===== config.mk =====
export PLATFORM = asap7
export DESIGN_NAME = uart_csr_bank
export DESIGN_NICKNAME = d
export VERILOG_FILES = /design/src/rtl/uart_pkg.sv /design/src/rtl/uart_rx_timeout.sv /design/src/rtl/uart_csr_bank.sv
export SDC_FILE = /design/constraint.sdc
export NUM_CORES = 1
export LEC_CHECK = 0
export BUFFER_PORTS_ARGS = -buffer_cell BUFx2_ASAP7_75t_R
export CORE_UTILIZATION = 54
export CORNER = TC
export CTS_CLUSTER_SIZE = 20
export DETAILED_ROUTE_END_ITERATION = 8
export GPL_TIMING_DRIVEN = 0
export PLACE_DENSITY = 0.92
export SETUP_SLACK_MARGIN = 40.0
export SLEW_MARGIN = 20
export SYNTH_ARGS = -nofsm -noshare
export SYNTH_HDL_FRONTEND = slang
export SYNTH_HIERARCHICAL = 1
export SYNTH_MINIMUM_KEEP_SIZE = 0
export SYNTH_SLANG_ARGS = --single-unit

===== constraint.sdc =====
# times in ps, capacitances in fF
create_clock -name clk -period 420 [get_ports clk]
set_clock_uncertainty 15 [all_clocks]
set_input_delay 63 -clock clk [delete_from_list [all_inputs] [get_ports clk]]
set_output_delay 63 -clock clk [all_outputs]
set_load 1 [all_outputs]

===== src/rtl/uart_pkg.sv =====
// uart_pkg: register map indices, interrupt bit positions and reset values shared by the UART CSR bank.
// Latency: n/a (declarations only).
// Backpressure: n/a.
package uart_pkg;

    // Word indices of the CSR map.
    localparam int IDX_CTRL       = 0;
    localparam int IDX_STATUS     = 1;
    localparam int IDX_TX_DATA    = 2;
    localparam int IDX_RX_DATA    = 3;
    localparam int IDX_BAUD_DIV   = 4;
    localparam int IDX_INT_ENABLE = 5;
    localparam int IDX_INT_STATUS = 6;
    localparam int IDX_FIFO_CTRL  = 7;
    localparam int IDX_RX_TIMEOUT = 8;
    localparam int REG_NUM        = 9;

    // Interrupt vector width and bit positions.
    localparam int INT_W = 6;

    typedef enum logic [2:0] {
        INT_TX_LOW   = 3'd0,
        INT_RX_HIGH  = 3'd1,
        INT_FRAME    = 3'd2,
        INT_OVERRUN  = 3'd3,
        INT_TX_DROP  = 3'd4,
        INT_RX_TMO   = 3'd5
    } int_bit_e;

    // Reset values.
    localparam logic [1:0]       CTRL_RST       = 2'b00;
    localparam int               BAUD_DIV_RST   = 4;
    localparam logic [INT_W-1:0] INT_EN_RST     = '0;
    localparam logic [INT_W-1:0] INT_STATUS_RST = '0;
    localparam int               TX_WM_RST      = 0;
    localparam int               RX_WM_RST      = 1;
    localparam int               RX_TIMEOUT_RST = 0;

endpackage


===== src/rtl/uart_rx_timeout.sv =====
// uart_rx_timeout: counts RX bit periods while the RX FIFO holds data and nothing moves; one-shot flag at threshold.
// Latency: o_set is combinational from the count; it is high for one cycle per idle period.
// Backpressure: none; i_clear restarts the count and re-arms the one-shot.
// Ports: i_threshold (0 disables), i_clear (idle period ends), i_tick (one per bit period), o_set (interrupt set pulse).
module uart_rx_timeout #(
    parameter int TIMEOUT_WIDTH = 8
) (
    input  logic                     clk,
    input  logic                     rst_n,
    input  logic [TIMEOUT_WIDTH-1:0] i_threshold,
    input  logic                     i_clear,
    input  logic                     i_tick,
    output logic                     o_set
);

    logic [TIMEOUT_WIDTH-1:0] r_count;
    logic                     r_fired;
    logic                     w_hit;

    // Compare with >= so that lowering the threshold below the current count still fires.
    assign w_hit = (i_threshold != '0) && (r_count >= i_threshold);
    assign o_set = w_hit & ~r_fired & ~i_clear;

    always_ff @(posedge clk or negedge rst_n) begin
        if (!rst_n) begin
            r_count <= '0;
            r_fired <= 1'b0;
        end else if (i_clear) begin
            r_count <= '0;
            r_fired <= 1'b0;
        end else begin
            // Saturate at the threshold.
            if (i_tick && (r_count < i_threshold)) begin
                r_count <= r_count + 1'b1;
            end
            if (w_hit) begin
                r_fired <= 1'b1;
            end
        end
    end

endmodule


===== src/rtl/uart_csr_bank.sv =====
// uart_csr_bank: CSR bank between the AXI-lite register slave and the UART TX/RX/FIFO/baud datapath.
// Latency: reads combinational while reg_ren is high; writes land on the next clk; FIFO reset pulses one cycle after the write.
// Backpressure: none on the register port; a TX_DATA write while disabled or full is dropped and raises INT[4].
// Optional: define UART_RX_TIMEOUT_EN to add the RX_TIMEOUT register (index 8) and the INT[5] character timeout.
// Ports: reg_* register slave side; tx_*/rx_* FIFO side; frame/overrun error pulses; baud_*, *_fifo_reset, irq to datapath.
// FIFO level fields sit in single byte lanes, so LVL_W must not exceed 8.
module uart_csr_bank
    import uart_pkg::*;
#(
    parameter  int DATA_WIDTH     = 32,
    parameter  int REG_ADDR_WIDTH = 4,
    parameter  int BAUD_DIV_WIDTH = 16,
    parameter  int FIFO_DEPTH     = 16,
    parameter  int TIMEOUT_WIDTH  = 8,
    localparam int LVL_W          = $clog2(FIFO_DEPTH + 1)
) (
    input  logic                      clk,
    input  logic                      rst_n,
    input  logic [REG_ADDR_WIDTH-1:0] reg_addr,
    input  logic [DATA_WIDTH-1:0]     reg_wdata,
    input  logic [DATA_WIDTH/8-1:0]   reg_wstrb,
    input  logic                      reg_wen,
    input  logic                      reg_ren,
    output logic [DATA_WIDTH-1:0]     reg_rdata,
    output logic                      reg_error,
    output logic [7:0]                tx_wr_data,
    output logic                      tx_wr_en,
    input  logic                      tx_empty,
    input  logic                      tx_full,
    input  logic                      tx_active,
    input  logic [LVL_W-1:0]          tx_level,
    input  logic [7:0]                rx_rd_data,
    output logic                      rx_rd_en,
    input  logic                      rx_empty,
    input  logic                      rx_full,
    input  logic                      rx_active,
    input  logic [LVL_W-1:0]          rx_level,
    input  logic                      rx_push,
    input  logic                      rx_bit_tick,
    input  logic                      frame_error,
    input  logic                      overrun_error,
    output logic [BAUD_DIV_WIDTH-1:0] baud_divisor,
    output logic                      baud_enable,
    output logic                      tx_fifo_reset,
    output logic                      rx_fifo_reset,
    output logic                      irq
);

`ifdef UART_RX_TIMEOUT_EN
    localparam logic [INT_W-1:0] INT_MASK = 6'h3F;
`else
    localparam logic [INT_W-1:0] INT_MASK = 6'h1F;
`endif

    // Registers.
    logic [1:0]                r_ctrl;
    logic [BAUD_DIV_WIDTH-1:0] r_baud;
    logic [INT_W-1:0]          r_int_en;
    logic [INT_W-1:0]          r_int_status;
    logic [LVL_W-1:0]          r_tx_wm;
    logic [LVL_W-1:0]          r_rx_wm;
    logic                      r_frm_sticky;
    logic                      r_ovr_sticky;
    logic                      r_tx_low_q;
    logic                      r_rx_high_q;
    logic                      r_tx_fifo_reset;
    logic                      r_rx_fifo_reset;

    // Decode and byte-lane mask.
    logic [REG_NUM-1:0]        w_sel;
    logic [DATA_WIDTH-1:0]     w_bmask;
    logic                      w_wr_ctrl, w_wr_baud, w_wr_inten, w_wr_fctl;
    logic [1:0]                w_ctrl_nxt;
    logic [BAUD_DIV_WIDTH-1:0] w_baud_mrg;
    logic [INT_W-1:0]          w_inten_nxt;
    logic [LVL_W-1:0]          w_txwm_nxt, w_rxwm_nxt;
    logic                      w_tx_push_req, w_tx_drop;
    logic                      w_tx_low, w_rx_high, w_tmo_set;
    logic [INT_W-1:0]          w_int_set, w_int_clr;
    logic [DATA_WIDTH-1:0]     w_rdata;
    logic                      w_unused;

    always_comb begin
        for (int i = 0; i < REG_NUM; i++) begin
            w_sel[i] = (reg_addr == REG_ADDR_WIDTH'(i));
        end
        for (int b = 0; b < DATA_WIDTH/8; b++) begin
            w_bmask[b*8 +: 8] = {8{reg_wstrb[b]}};
        end
    end

    assign w_wr_ctrl  = reg_wen & w_sel[IDX_CTRL];
    assign w_wr_baud  = reg_wen & w_sel[IDX_BAUD_DIV];
    assign w_wr_inten = reg_wen & w_sel[IDX_INT_ENABLE];
    assign w_wr_fctl  = reg_wen & w_sel[IDX_FIFO_CTRL];

    // Byte-lane merges: only lanes with a strobe take the write data.
    assign w_ctrl_nxt  = (r_ctrl & ~w_bmask[1:0]) | (reg_wdata[1:0] & w_bmask[1:0]);
    assign w_baud_mrg  = (r_baud & ~w_bmask[BAUD_DIV_WIDTH-1:0])
                       | (reg_wdata[BAUD_DIV_WIDTH-1:0] & w_bmask[BAUD_DIV_WIDTH-1:0]);
    assign w_inten_nxt = ((r_int_en & ~w_bmask[INT_W-1:0])
                       | (reg_wdata[INT_W-1:0] & w_bmask[INT_W-1:0])) & INT_MASK;
    assign w_txwm_nxt  = (r_tx_wm & ~w_bmask[8 +: LVL_W]) | (reg_wdata[8 +: LVL_W] & w_bmask[8 +: LVL_W]);
    assign w_rxwm_nxt  = (r_rx_wm & ~w_bmask[16 +: LVL_W]) | (reg_wdata[16 +: LVL_W] & w_bmask[16 +: LVL_W]);

    // TX push / RX pop.
    assign w_tx_push_req = reg_wen & w_sel[IDX_TX_DATA] & reg_wstrb[0];
    assign tx_wr_en      = w_tx_push_req & r_ctrl[0] & ~tx_full;
    assign w_tx_drop     = w_tx_push_req & ~tx_wr_en;
    assign tx_wr_data    = reg_wdata[7:0];
    assign rx_rd_en      = reg_ren & w_sel[IDX_RX_DATA] & r_ctrl[1] & ~rx_empty;

    // Watermark conditions use the stored watermark, so a watermark write is seen the cycle after.
    assign w_tx_low  = (tx_level <= r_tx_wm);
    assign w_rx_high = (rx_level >= r_rx_wm);

`ifdef UART_RX_TIMEOUT_EN
    logic [TIMEOUT_WIDTH-1:0] r_rx_timeout;
    logic [TIMEOUT_WIDTH-1:0] w_tmo_nxt;
    logic                     w_tmo_clear;

    assign w_tmo_nxt   = (r_rx_timeout & ~w_bmask[TIMEOUT_WIDTH-1:0])
                       | (reg_wdata[TIMEOUT_WIDTH-1:0] & w_bmask[TIMEOUT_WIDTH-1:0]);
    assign w_tmo_clear = rx_push | rx_rd_en | rx_empty | ~r_ctrl[1] | r_rx_fifo_reset;

    always_ff @(posedge clk or negedge rst_n) begin
        if (!rst_n) begin
            r_rx_timeout <= TIMEOUT_WIDTH'(RX_TIMEOUT_RST);
        end else if (reg_wen && w_sel[IDX_RX_TIMEOUT]) begin
            r_rx_timeout <= w_tmo_nxt;
        end
    end

    uart_rx_timeout #(
        .TIMEOUT_WIDTH (TIMEOUT_WIDTH)
    ) u_rx_timeout (
        .clk         (clk),
        .rst_n       (rst_n),
        .i_threshold (r_rx_timeout),
        .i_clear     (w_tmo_clear),
        .i_tick      (rx_bit_tick),
        .o_set       (w_tmo_set)
    );
`else
    assign w_tmo_set = 1'b0;
`endif

    always_comb begin
        w_int_set              = '0;
        w_int_set[INT_TX_LOW]  = w_tx_low & ~r_tx_low_q;
        w_int_set[INT_RX_HIGH] = w_rx_high & ~r_rx_high_q;
        w_int_set[INT_FRAME]   = frame_error;
        w_int_set[INT_OVERRUN] = overrun_error;
        w_int_set[INT_TX_DROP] = w_tx_drop;
        w_int_set[INT_RX_TMO]  = w_tmo_set;
    end

    assign w_int_clr = (reg_wen & w_sel[IDX_INT_STATUS] & reg_wstrb[0]) ? reg_wdata[INT_W-1:0] : '0;

    always_ff @(posedge clk or negedge rst_n) begin
        if (!rst_n) begin
            r_ctrl          <= CTRL_RST;
            r_baud          <= BAUD_DIV_WIDTH'(BAUD_DIV_RST);
            r_int_en        <= INT_EN_RST;
            r_int_status    <= INT_STATUS_RST;
            r_tx_wm         <= LVL_W'(TX_WM_RST);
            r_rx_wm         <= LVL_W'(RX_WM_RST);
            r_frm_sticky    <= 1'b0;
            r_ovr_sticky    <= 1'b0;
            r_tx_low_q      <= 1'b0;
            r_rx_high_q     <= 1'b0;
            r_tx_fifo_reset <= 1'b0;
            r_rx_fifo_reset <= 1'b0;
        end else begin
            if (w_wr_ctrl) begin
                r_ctrl <= w_ctrl_nxt;
            end
            // A zero divisor would stall the baud generator; store 1 instead.
            if (w_wr_baud) begin
                r_baud <= (w_baud_mrg == '0) ? BAUD_DIV_WIDTH'(1) : w_baud_mrg;
            end
            if (w_wr_inten) begin
                r_int_en <= w_inten_nxt;
            end
            if (w_wr_fctl) begin
                r_tx_wm <= w_txwm_nxt;
                r_rx_wm <= w_rxwm_nxt;
            end
            r_tx_fifo_reset <= w_wr_fctl & reg_wstrb[0] & reg_wdata[0];
            r_rx_fifo_reset <= w_wr_fctl & reg_wstrb[0] & reg_wdata[1];
            // Set has priority over a same-cycle W1C.
            r_int_status    <= ((r_int_status & ~w_int_clr) | w_int_set) & INT_MASK;
            r_frm_sticky    <= (r_frm_sticky & ~w_int_clr[INT_FRAME]) | frame_error;
            r_ovr_sticky    <= (r_ovr_sticky & ~w_int_clr[INT_OVERRUN]) | overrun_error;
            r_tx_low_q      <= w_tx_low;
            r_rx_high_q     <= w_rx_high;
        end
    end

    // Read mux.
    always_comb begin
        w_rdata = '0;
        if (reg_ren) begin
            if (w_sel[IDX_CTRL]) begin
                w_rdata = DATA_WIDTH'(r_ctrl);
            end
            if (w_sel[IDX_STATUS]) begin
                w_rdata[7:0]        = {r_ovr_sticky, r_frm_sticky, rx_active, tx_active,
                                       rx_full, rx_empty, tx_full, tx_empty};
                w_rdata[8 +: LVL_W]  = tx_level;
                w_rdata[16 +: LVL_W] = rx_level;
            end
            if (w_sel[IDX_RX_DATA] && rx_rd_en) begin
                w_rdata = DATA_WIDTH'(rx_rd_data);
            end
            if (w_sel[IDX_BAUD_DIV]) begin
                w_rdata = DATA_WIDTH'(r_baud);
            end
            if (w_sel[IDX_INT_ENABLE]) begin
                w_rdata = DATA_WIDTH'(r_int_en);
            end
            if (w_sel[IDX_INT_STATUS]) begin
                w_rdata = DATA_WIDTH'(r_int_status);
            end
            if (w_sel[IDX_FIFO_CTRL]) begin
                w_rdata[8 +: LVL_W]  = r_tx_wm;
                w_rdata[16 +: LVL_W] = r_rx_wm;
            end
`ifdef UART_RX_TIMEOUT_EN
            if (w_sel[IDX_RX_TIMEOUT]) begin
                w_rdata = DATA_WIDTH'(r_rx_timeout);
            end
`endif
        end
    end

    assign reg_rdata     = w_rdata;
    assign reg_error     = (reg_wen | reg_ren) & ~(|w_sel);
    assign baud_divisor  = r_baud;
    assign baud_enable   = |r_ctrl;
    assign tx_fifo_reset = r_tx_fifo_reset;
    assign rx_fifo_reset = r_rx_fifo_reset;
    assign irq           = |(r_int_status & r_int_en);

    // Data bits outside implemented fields, and the timeout inputs in builds without the timeout.
    assign w_unused = ^{reg_wdata, w_bmask, rx_bit_tick, rx_push};

endmodule


==> results of run 1 <==
path summary, 6_finish.rpt:
path	startpoint	slack (ps)	cells past startpoint	endpoint
setup / recovery	r_ctrl[1]	57	7	reg_rdata[1]
hold / removal	frame_error	6	2	r_int_status[2]
setup reg to reg	r_tx_wm[2]	167	5	r_int_status[0]
hold reg to reg	r_tx_low_q	44	2	r_int_status[0]
max in group asynchronous	rst_n	277	1	r_rx_wm[0]
min in group asynchronous	rst_n	21	1	r_int_status[4]
cells in the final DEF, fill, tap and decap left out, types with 2 or more instances in the layout:
| cell | synthesis | final |
|---|---|---|
| MAJx2 | 2 | 2 |
| OAI22x1 | 3 | 3 |
| OR3x1 | 11 | 11 |
| NAND2x1 | 14 | 14 |
| INVx2 | 2 | 2 |
| OA22x2 | 4 | 4 |
| INVx1 | 42 | 42 |
| TIEHIx1 | 1 | 44 |
| AOI211x1 | 2 | 2 |
| TIELOx1 | 1 | 11 |
| AND3x1 | 10 | 10 |
| OR2x2 | 2 | 2 |
| BUFx6f | 3 | 3 |
| OR4x1 | 5 | 5 |
| DFFASRHQNx1 | 44 | 44 |
| OA21x2 | 18 | 18 |
| AND2x2 | 27 | 27 |
| OR5x1 | 6 | 6 |
| BUFx2 | 28 | 137 |
| OA211x2 | 2 | 2 |
| OAI21x1 | 2 | 2 |
| AO22x1 | 12 | 12 |
| AO222x2 | 7 | 7 |
| AO21x2 | 2 | 2 |
| AO221x1 | 4 | 4 |
| AO21x1 | 34 | 34 |
| BUFx8 | 0 | 2 |
| NOR2x1 | 24 | 24 |
| BUFx3 | 4 | 6 |
| AND4x1 | 4 | 4 |
power breakdown:
part	switching, uW	internal, uW
sequential	19.9	137
combinational	58.4	67.7
clock	37.0	28.1
state kept, by name, summed over array words and instances, names as in the netlist:
name and cells:
r_int_en 5, r_tx_low_q 1, tx_fifo_reset 1, r_frm_sticky 1, r_rx_wm 5, r_ovr_sticky 1
r_tx_wm 5, r_rx_high_q 1, r_int_status 5, rx_fifo_reset 1, baud_divisor 16, r_ctrl 2
repair_timing:
action | in CTS | in global routing
pin swaps | 0 | 0
endpoints found under the setup margin | 5 | 5
endpoints found under the hold margin | 0 | 0
gates resized for setup | 0 | 1
setup buffers | 1 | 0
cloned | 0 | 0
routing by layer:
metal	global-route usage [%]	share of wire [%]	up-vias
M3	24.2	50	358
M5	3.99	5.2	0
M4	3.98	14	75
M2	23.8	31	1909
M1	-	-	1386
M6	0	0	0
M7	0	0	-
per-stage QoR:
step                utilization, %  total power, uW
floorplan                        -              244
global placement              71.4              281
detailed placement            71.4              285
CTS                           72.5              348
global route                  72.5              360
finish                        72.5              348
final cells by class:
cell class                 instances  area (sq um)
sequential                        44          16.7
tie                               55          2.41
multi-input combinational        200          20.6
timing repair buffer             106          7.74
fill                             420          20.9
tap                               64          1.87
buffer                            36          3.11
inverter                          45          2.06
clock buffer                       7         0.714
cell families (layout without fill, tap and decap cells):
logic type | after synthesis | count (layout) | share of synthesized area (%)
buffers and inverters | 81 | 194 | 12.1
adder cells (fa/ha/maj) | 2 | 2 | 0.618
AND/OR/NAND/NOR | 104 | 104 | 22.2
flip-flops | 44 | 44 | 39.3
AO/OA/AOI/OAI | 94 | 94 | 25.6
other | 2 | 55 | 0.206
==> results.py, run 1 <==
metrics = {
    "outcome": {
        "run_status": "finished, final reports clean",
    },
    "sta": {
        "finalWorstSetupSlack_ps": 56.6,
        "final_max_slew_viol_count": 0,
        "min_period_ps": 363,
        "report.final.hold_viol_count": 0,
        "clock.fmax_mhz": 2750,
        "rsz0062_at_grt": "false",
        "post-route-period-util_pct": 86.5,
        "finalSetupViolations": 0,
        "fin_tns_setup_ps": 0,
        "fin_hold_ws_ps": 5.61,
        "timing.max_slew.rel_slack_pct": 37.7,
        "worstMarginPinSlew_ps": 199,
    },
    "yosys": {
        "yosys_warnings": 32,
        "postSynthRegisterBits": 44,
        "synth_seq_area_share_pct": 39.3,
        "synth_largest_type_area_fraction_pct": 39.3,
        "yosys.cell_count.top_type": "DFFASRHQNx1",
        "ys_top_cells_by_area": "DFFASRHQNx1 (39%), AO21x1 (7.0%), AND2x2 (5.6%), NOR2x1 (4.9%), BUFx2 (4.8%)",
        "syn_area_sq_um": 42.5,
        "async_flop_share_pct": 100,
        "ys_dominant_reg_cell": "DFFASRHQNx1",
        "ys_types": 36,
        "synth_cells": 327,
        "synth_top_area_cell": "DFFASRHQNx1",
        "syn-mean-instance-area_sq_um": 0.130,
        "synthTopCellsByCount": "DFFASRHQNx1 (44), INVx1 (42), AO21x1 (34), BUFx2 (28), AND2x2 (27)",
    },
    "drt": {
        "route.m3.wl_um": 546,
        "firstDrtPassIters": 4,
        "detailedRoute.firstIterationViolations": 123,
        "drt.antenna.violating_nets": 0,
        "avgViaCountPerCell": 6.69,
        "detailroute.via_count": 3728,
        "route.layer.m2.wl_um": 343,
        "drc_violation_count_after_routing": 0,
        "wl_m4_um": 149,
        "wl_mm": 1.10,
        "routed_wire_length_per_instance_um": 1.97,
    },
    "worst_setup_path": {
        "worstPathMaxFanout": 9,
        "highest_delay_cell_along_the_critical_path": "DFFASRHQNx1",
        "critical_path_required_ps": 342,
        "worst_setup_path_end_kind": "primary output",
        "crit_arrival_ps": 285,
        "critical-path-top-delay-family": "flip-flops",
        "timing.critical_path.cells": "INVx1 > AND4x1 > AND3x1 > BUFx3 > AO32x1 > OA21x2 > BUFx2",
        "timing.critical_path.buf_inv": 3,
        "crit_path_start_kind": "flop",
        "critPathKind": "flop to primary output",
        "worst_path_largest_cell_delay_ps": 70,
    },
    "placed_design": {
        "port_buffers": 105,
        "placed_area_sq_um": 54.3,
        "placedCellCount": 549,
        "post-place-ws_ps": 62.7,
        "place.gp.congestion": 0.545,
        "dp_hpwl_um": 891,
    },
    "global_route": {
        "grt-ovfl-total": 0,
        "first_pass_grt_wire_length_mm": 1.76,
        "groute.usage.overall_pct": 11.5,
        "pin_count_of_the_biggest_net_entering_global_routing": 45,
        "grt_pass1_vias": 3637,
    },
    "die": {
        "core_area_sq_um": 76.0,
        "die_wd_um": 10.9,
        "pin_count": 135,
        "design.die.area_sq_um": 118,
        "initial_utilization_pct": 55.8,
        "fp.dieH_um": 10.9,
        "floorplan.rows": 32,
    },
    "layout": {
        "syn_to_final_growth_pct": 29.8,
        "finalNetCount": 565,
        "layout-drive-gt1-share_pct": 44.4,
        "design_area_sq_um": 55.1,
        "antenna-diode-count": 0,
        "final_cells": 557,
    },
    "clock_tree": {
        "number_of_buffers_created_by_cts": 5,
        "tritoncts_num_sinks": 44,
        "cts_root_buffer": "BUFx2",
        "clk_path_buf_depth": 2,
        "clk_pin_slew_ps": 38,
        "clock_latency_of_the_later_clocked_register_in_the_worst_skew_pair_ps": 54,
        "postCtsHoldBufs": 0,
        "tritoncts": "built",
        "cts_htree_levels": 2,
    },
    "worst_hold_path": {
        "hold_path.class": "primary input to flop",
    },
    "power": {
        "p_leak_uw": 0.0427,
        "cell_area_power_density_mw_per_mm2": 6320,
        "vdd_drop_max_v": 0.00186,
    },
    "job": {
        "maxCapViolations": 0,
    },
}
(Power assumes the default switching activity.)
==> run 2: changes to the inputs <==
--- a/config.mk
+++ b/config.mk
@@ -6,6 +6,7 @@
 export NUM_CORES = 1
 export LEC_CHECK = 0
 export BUFFER_PORTS_ARGS = -buffer_cell BUFx2_ASAP7_75t_R
+export CORE_ASPECT_RATIO = 0.8
 export CORE_UTILIZATION = 54
 export CORNER = TC
 export CTS_CLUSTER_SIZE = 20
==> results.py, run 2 (synthesized netlist as in run 1, its figures left out) <==
metrics = {
    "layout": {
        "syn_to_final_growth_pct": 29.6,
        "fillerInstances": 425,
        "mostFrequentLayoutCells": "BUFx2 (139), DFFASRHQNx1 (44), TIEHIx1 (44)",
        "most_frequent_standard_cell_in_the_layout_excluding_fill_and_tap_cells": "BUFx2",
        "finalNetCount": 566,
        "largest_reg_flops": 16,
        "antenna-diode-count": 0,
        "layout-drive-gt1-share_pct": 44.6,
    },
    "clock_tree": {
        "tritoncts": "built",
        "clk_pin_slew_ps": 40,
        "cts_root_buffer": "BUFx2",
        "clk_path_buf_depth": 2,
        "cts_htree_levels": 2,
        "clock_latency_of_the_later_clocked_register_in_the_worst_skew_pair_ps": 57,
        "tritoncts_num_sinks": 44,
        "number_of_buffers_created_by_cts": 5,
    },
    "worst_hold_path": {
        "timing.hold.worst.start": "frame_error",
        "hold_path.class": "primary input to flop",
        "min_delay_path_depth": 2,
        "hold_end": "r_frm_sticky",
    },
    "placed_design": {
        "post-place-ws_ps": 65.8,
        "dp_hpwl_um": 910,
        "port_buffers": 105,
        "place.gp.congestion": 0.607,
    },
    "outcome": {
        "run_status": "finished, final reports clean",
    },
    "global_route": {
        "first_pass_grt_wire_length_mm": 1.75,
        "groute.usage.overall_pct": 11.8,
        "grt_pass1_vias": 3504,
        "grt_use_m3_pct": 21.9,
        "global_route.usage.m2_pct": 26.4,
        "pin_count_of_the_biggest_net_entering_global_routing": 45,
        "grt-ovfl-total": 0,
        "grt.busiest_layer": "M2",
        "use_m4_pct": 5.76,
    },
    "worst_setup_path": {
        "startpoint": "r_ctrl[1]",
        "regToRegStartpoint": "r_tx_wm[1]",
        "worstRegToRegCells": 5,
        "critical_path_required_ps": 342,
        "highest_delay_cell_along_the_critical_path": "DFFASRHQNx1",
        "crit_arrival_ps": 291,
        "worstPathMaxFanout": 9,
        "timing.reg2reg.setup_slack_ps": 168,
        "worst_path_largest_cell_delay_ps": 71,
        "critPathKind": "flop to primary output",
        "r2r-end": "r_int_status[0]",
        "crit_path_start_kind": "flop",
        "worst_setup_path_end_kind": "primary output",
        "timing.critical_path.cells": "INVx1 > AND4x1 > AND3x1 > BUFx3 > AO221x1 > OA21x2 > BUFx2",
    },
    "power": {
        "p_leak_uw": 0.0428,
        "vdd_drop_max_v": 0.00246,
        "cell_area_power_density_mw_per_mm2": 6340,
    },
    "drt": {
        "detailroute.via_count": 3824,
        "avgViaCountPerCell": 6.92,
        "firstDrtPassIters": 4,
        "drt.antenna.violating_nets": 0,
        "wl_mm": 1.14,
        "detailedRoute.firstIterationViolations": 134,
        "drc_violation_count_after_routing": 0,
        "routed_wire_length_per_instance_um": 2.05,
    },
    "sta": {
        "post-route-period-util_pct": 87.8,
        "fin_tns_setup_ps": 0,
        "final_max_slew_viol_count": 0,
        "timing.max_slew.rel_slack_pct": 34.7,
        "report.final.hold_viol_count": 0,
        "finalSetupViolations": 0,
        "min_period_ps": 369,
        "clock.fmax_mhz": 2710,
        "rsz0062_at_grt": "false",
        "finalWorstSetupSlack_ps": 51.1,
        "worstMarginPinSlew_ps": 209,
    },
    "die": {
        "pin_count": 135,
        "floorplan.rows": 29,
        "die_wd_um": 11.9,
        "fp.dieH_um": 9.93,
        "initial_utilization_pct": 54.9,
        "core_area_sq_um": 77.4,
        "design.die.area_sq_um": 118,
    },
    "job": {
        "maxCapViolations": 0,
    },
}
==> run 2: cell count changes in the layout (fill, tap and decap cells not counted), sizes merged <==
cell | previous run | this run
INV | 45 | 46
BUF | 149 | 150
==> run 2: metrics by stage <==
step | cell area [sq um] | util [%] | power [uW] | instances | hold slack (ps)
after floorplan | 44.8 | - | 244 | 380 | 21.3
after global placement | 54.1 | 70.0 | 281 | 543 | 46.4
after detailed placement | 54.1 | 70.0 | 284 | 543 | 46.4
after CTS | 54.9 | 71.0 | 347 | 552 | 3.54
after global routing | 55.0 | 71.1 | 359 | 553 | 0.259
final | 55.0 | 71.1 | 349 | 553 | 3.74
==> run 2: worst max-delay path: cells and delay by family, from the launching register on <==
kind	cells	cell delay (ps)
buffers and inverters	3	59
AOI/OAI and AO/OA	2	50
and+or+nand+nor	2	53
DFF	1	71
==> run 2: repair_timing <==
item / 4_1_cts / 5_1_grt
hold buffers: 0 / 1
setup buffers: 1 / 0
hold endpoints to repair: 0 / 1
pin swaps: 0 / 0
gates resized for setup: 0 / 1
endpoints found under the setup margin: 8 / 3
==> run 2: how the worst max path moves through the flow <==
stage                         end  cells past startpoint
global route         reg_rdata[0]                      7
CTS                  reg_rdata[0]                      7
detailed placement  reg_rdata[10]                      7
global placement    reg_rdata[10]                      7
finish               reg_rdata[0]                      7
floorplan           reg_rdata[12]                      6
==> run 2: final cells by class <==
cell class / count / area [sq um] / area share (%)
multi-input cells: 200 / 20.6 / 37.4
flip-flops and latches: 44 / 16.7 / 30.3
repair buffers: 107 / 7.81 / 14.2
plain buffers: 36 / 3.11 / 5.64
tie cells: 55 / 2.41 / 4.37
inverters: 45 / 2.06 / 3.74
well taps: 58 / 1.69 / 3.07
clock buffers: 7 / 0.642 / 1.17
clock inverters: 1 / 0.0729 / 0.132
==> run 2: metal layers <==
metal	wire length, um	share of wire [%]
M6	0	0
M3	513	45
M2	326	29
M7	0	0
M4	230	20
M5	65	5.7
==> run 2: report_power, final <==
group	total [uW]	internal, uW	switching, uW	leakage, uW
sequential	157	137	19.6	0.00808
clock	65.9	25.4	40.5	0.000793
combinational	126	67.9	58.3	0.0339
total	349	230	118	0.0428
==> run 3: changes to the inputs <==
--- a/config.mk
+++ b/config.mk
@@ -7,12 +7,12 @@
 export LEC_CHECK = 0
 export BUFFER_PORTS_ARGS = -buffer_cell BUFx2_ASAP7_75t_R
 export CORE_ASPECT_RATIO = 0.8
-export CORE_UTILIZATION = 54
+export CORE_UTILIZATION = 45
 export CORNER = TC
 export CTS_CLUSTER_SIZE = 20
 export DETAILED_ROUTE_END_ITERATION = 8
 export GPL_TIMING_DRIVEN = 0
-export PLACE_DENSITY = 0.92
+export PLACE_DENSITY = 0.83
 export SETUP_SLACK_MARGIN = 40.0
 export SLEW_MARGIN = 20
 export SYNTH_ARGS = -nofsm -noshare
==> constraint.sdc (replaced) <==
# times in ps, capacitances in fF
create_clock -name clk -period 320 [get_ports clk]
set_clock_uncertainty 15 [all_clocks]
set_input_delay 48 -clock clk [delete_from_list [all_inputs] [get_ports clk]]
set_output_delay 48 -clock clk [all_outputs]
set_load 1 [all_outputs]
==> results.py, run 3 (synthesized netlist as in run 1, its figures left out) <==
metrics = {
    "outcome": {
        "run_status": "complete, but fails checks",
        "failed_checks": "negative setup slack",
    },
    "drt": {
        "wl_mm": 1.21,
        "detailroute.via_count": 3980,
        "routed_wire_length_per_instance_um": 2.03,
        "avgViaCountPerCell": 6.68,
        "route.m3.wl_um": 527,
        "route.layer.m2.wl_um": 420,
        "detailedRoute.firstIterationViolations": 66,
        "firstDrtPassIters": 4,
        "wl_m4_um": 197,
        "drt.antenna.violating_nets": 0,
        "drc_violation_count_after_routing": 0,
    },
    "clock_tree": {
        "number_of_buffers_created_by_cts": 5,
        "clock_latency_of_the_later_clocked_register_in_the_worst_skew_pair_ps": 57,
        "tritoncts_num_sinks": 44,
        "cts_htree_levels": 2,
        "clk_path_buf_depth": 2,
        "clk_pin_slew_ps": 26,
        "cts_root_buffer": "BUFx4",
        "tritoncts": "built",
    },
    "worst_setup_path": {
        "crit_path_start_kind": "flop",
        "regToRegStartpoint": "r_tx_wm[2]",
        "critical_path_required_ps": 257,
        "timing.reg2reg.setup_slack_ps": 56,
        "worstPathMaxFanout": 5,
        "setup.worst_path.end": "reg_rdata[3]",
        "crit_arrival_ps": 278,
        "worst_setup_path_end_kind": "primary output",
        "startpoint": "r_ctrl[1]",
        "r2r-end": "r_int_status[0]",
        "critPathKind": "flop to primary output",
        "worstRegToRegCells": 6,
    },
    "die": {
        "floorplan.rows": 31,
        "fp.dieH_um": 10.7,
        "die_wd_um": 12.9,
        "core_area_sq_um": 90.4,
        "initial_utilization_pct": 47.0,
        "design.die.area_sq_um": 137,
        "pin_count": 135,
    },
    "global_route": {
        "groute.usage.overall_pct": 10.4,
        "first_pass_grt_wire_length_mm": 1.81,
        "pin_count_of_the_biggest_net_entering_global_routing": 45,
        "grt-ovfl-total": 0,
        "grt_pass1_vias": 3705,
    },
    "sta": {
        "fin_hold_ws_ps": 2.45,
        "final_max_slew_viol_count": 0,
        "clock.fmax_mhz": 2930,
        "finalWorstSetupSlack_ps": -21.2,
        "min_period_ps": 341,
        "report.final.hold_viol_count": 0,
        "worstMarginPinSlew_ps": 206,
        "post-route-period-util_pct": 107,
        "timing.max_slew.rel_slack_pct": 35.6,
        "rsz0062_at_grt": "true",
        "finalSetupViolations": 8,
    },
    "layout": {
        "most_frequent_standard_cell_in_the_layout_excluding_fill_and_tap_cells": "BUFx2",
        "largest_reg_flops": 16,
        "antenna-diode-count": 0,
        "design_area_sq_um": 60.1,
        "syn_to_final_growth_pct": 41.5,
        "final_core_util_pct": 66.5,
        "finalNetCount": 605,
        "mostFrequentLayoutCells": "BUFx2 (138), DFFASRHQNx1 (44), TIEHIx1 (44)",
        "layout-drive-gt1-share_pct": 50.6,
    },
    "power": {
        "p_total_uw": 491,
        "cell_area_power_density_mw_per_mm2": 8170,
        "vdd_drop_max_v": 0.00326,
        "p_leak_uw": 0.0511,
    },
    "job": {
        "maxCapViolations": 0,
    },
    "placed_design": {
        "port_buffers": 105,
        "placed_area_sq_um": 54.3,
        "place.gp.congestion": 0.572,
        "dp_hpwl_um": 900,
    },
    "worst_hold_path": {
        "min_delay_path_depth": 2,
        "hold_path.class": "primary input to flop",
    },
}
[run 3: critical path: stages, from the launching register on]
cell	delay (ps)
DFFASRHQNx1	63
INVx1	11
AND4x1	18
AND3x4	26
BUFx6f	19
AO222x2	41
OA21x2	24
BUFx3	17
[run 3: through the flow]
stage	worst slack (ps)	std cells	setup TNS, ps
2_1_floorplan	43.9	380	0
3_3_place_gp	-6.28	547	-49.6
3_5_place_dp	-7.09	547	-54.9
4_1_cts	-19.0	584	-130
5_1_grt	-28.1	596	-197
6_report	-21.2	596	-139
[run 3: area by class of cell]
cell class,count,area [sq um]
plain buffers,36,3.73
clock buffers,8,0.831
fillers,473,30.3
inverters,45,2.13
multi-input cells,200,21.0
flip-flops and latches,44,16.7
well taps,62,1.81
tie cells,55,2.41
repair buffers,146,11.5
[run 3: worst min path at each step]
| stage | startpoint | endpoint | slack, ps |
|---|---|---|---|
| final | reg_wdata[4] | r_int_en[4] | 2 |
| after floorplan | rst_n | baud_divisor[2] | 6 |
| after global routing | reg_wdata[3] | baud_divisor[3] | 3 |
| after detailed placement | r_tx_low_q | r_int_status[0] | 46 |
| after CTS | rx_level[4] | r_rx_high_q | 1 |
| after global placement | r_tx_low_q | r_int_status[0] | 45 |
[run 3: per-layer routing]
layer  GRT usage (%)  vias to the layer above  part of all wire (%)
M1                 -                     1467                     -
M7                 0                        -                     0
M5              3.39                        0                   5.2
M4              4.98                       67                    16
M6                 0                        0                     0
M2              24.4                     2059                    35
M3              18.6                      387                    44
[run 3: repair_timing]
item / 4_1_cts / 5_1_grt
resized for setup: 28 / 26
gates cloned: 2 / 1
setup buffers: 8 / 10
endpoints found under the hold margin: 25 / 1
endpoints found under the setup margin: 23 / 20
pin swaps: 3 / 18
hold buffers: 19 / 1
[run 3: report_power, final]
group	switching (uW)	total, uW	leakage, uW	internal [uW]
Combinational	83.4	190	0.0421	106
Sequential	24.5	205	0.00808	181
Clock	51.0	95.9	0.000972	44.9
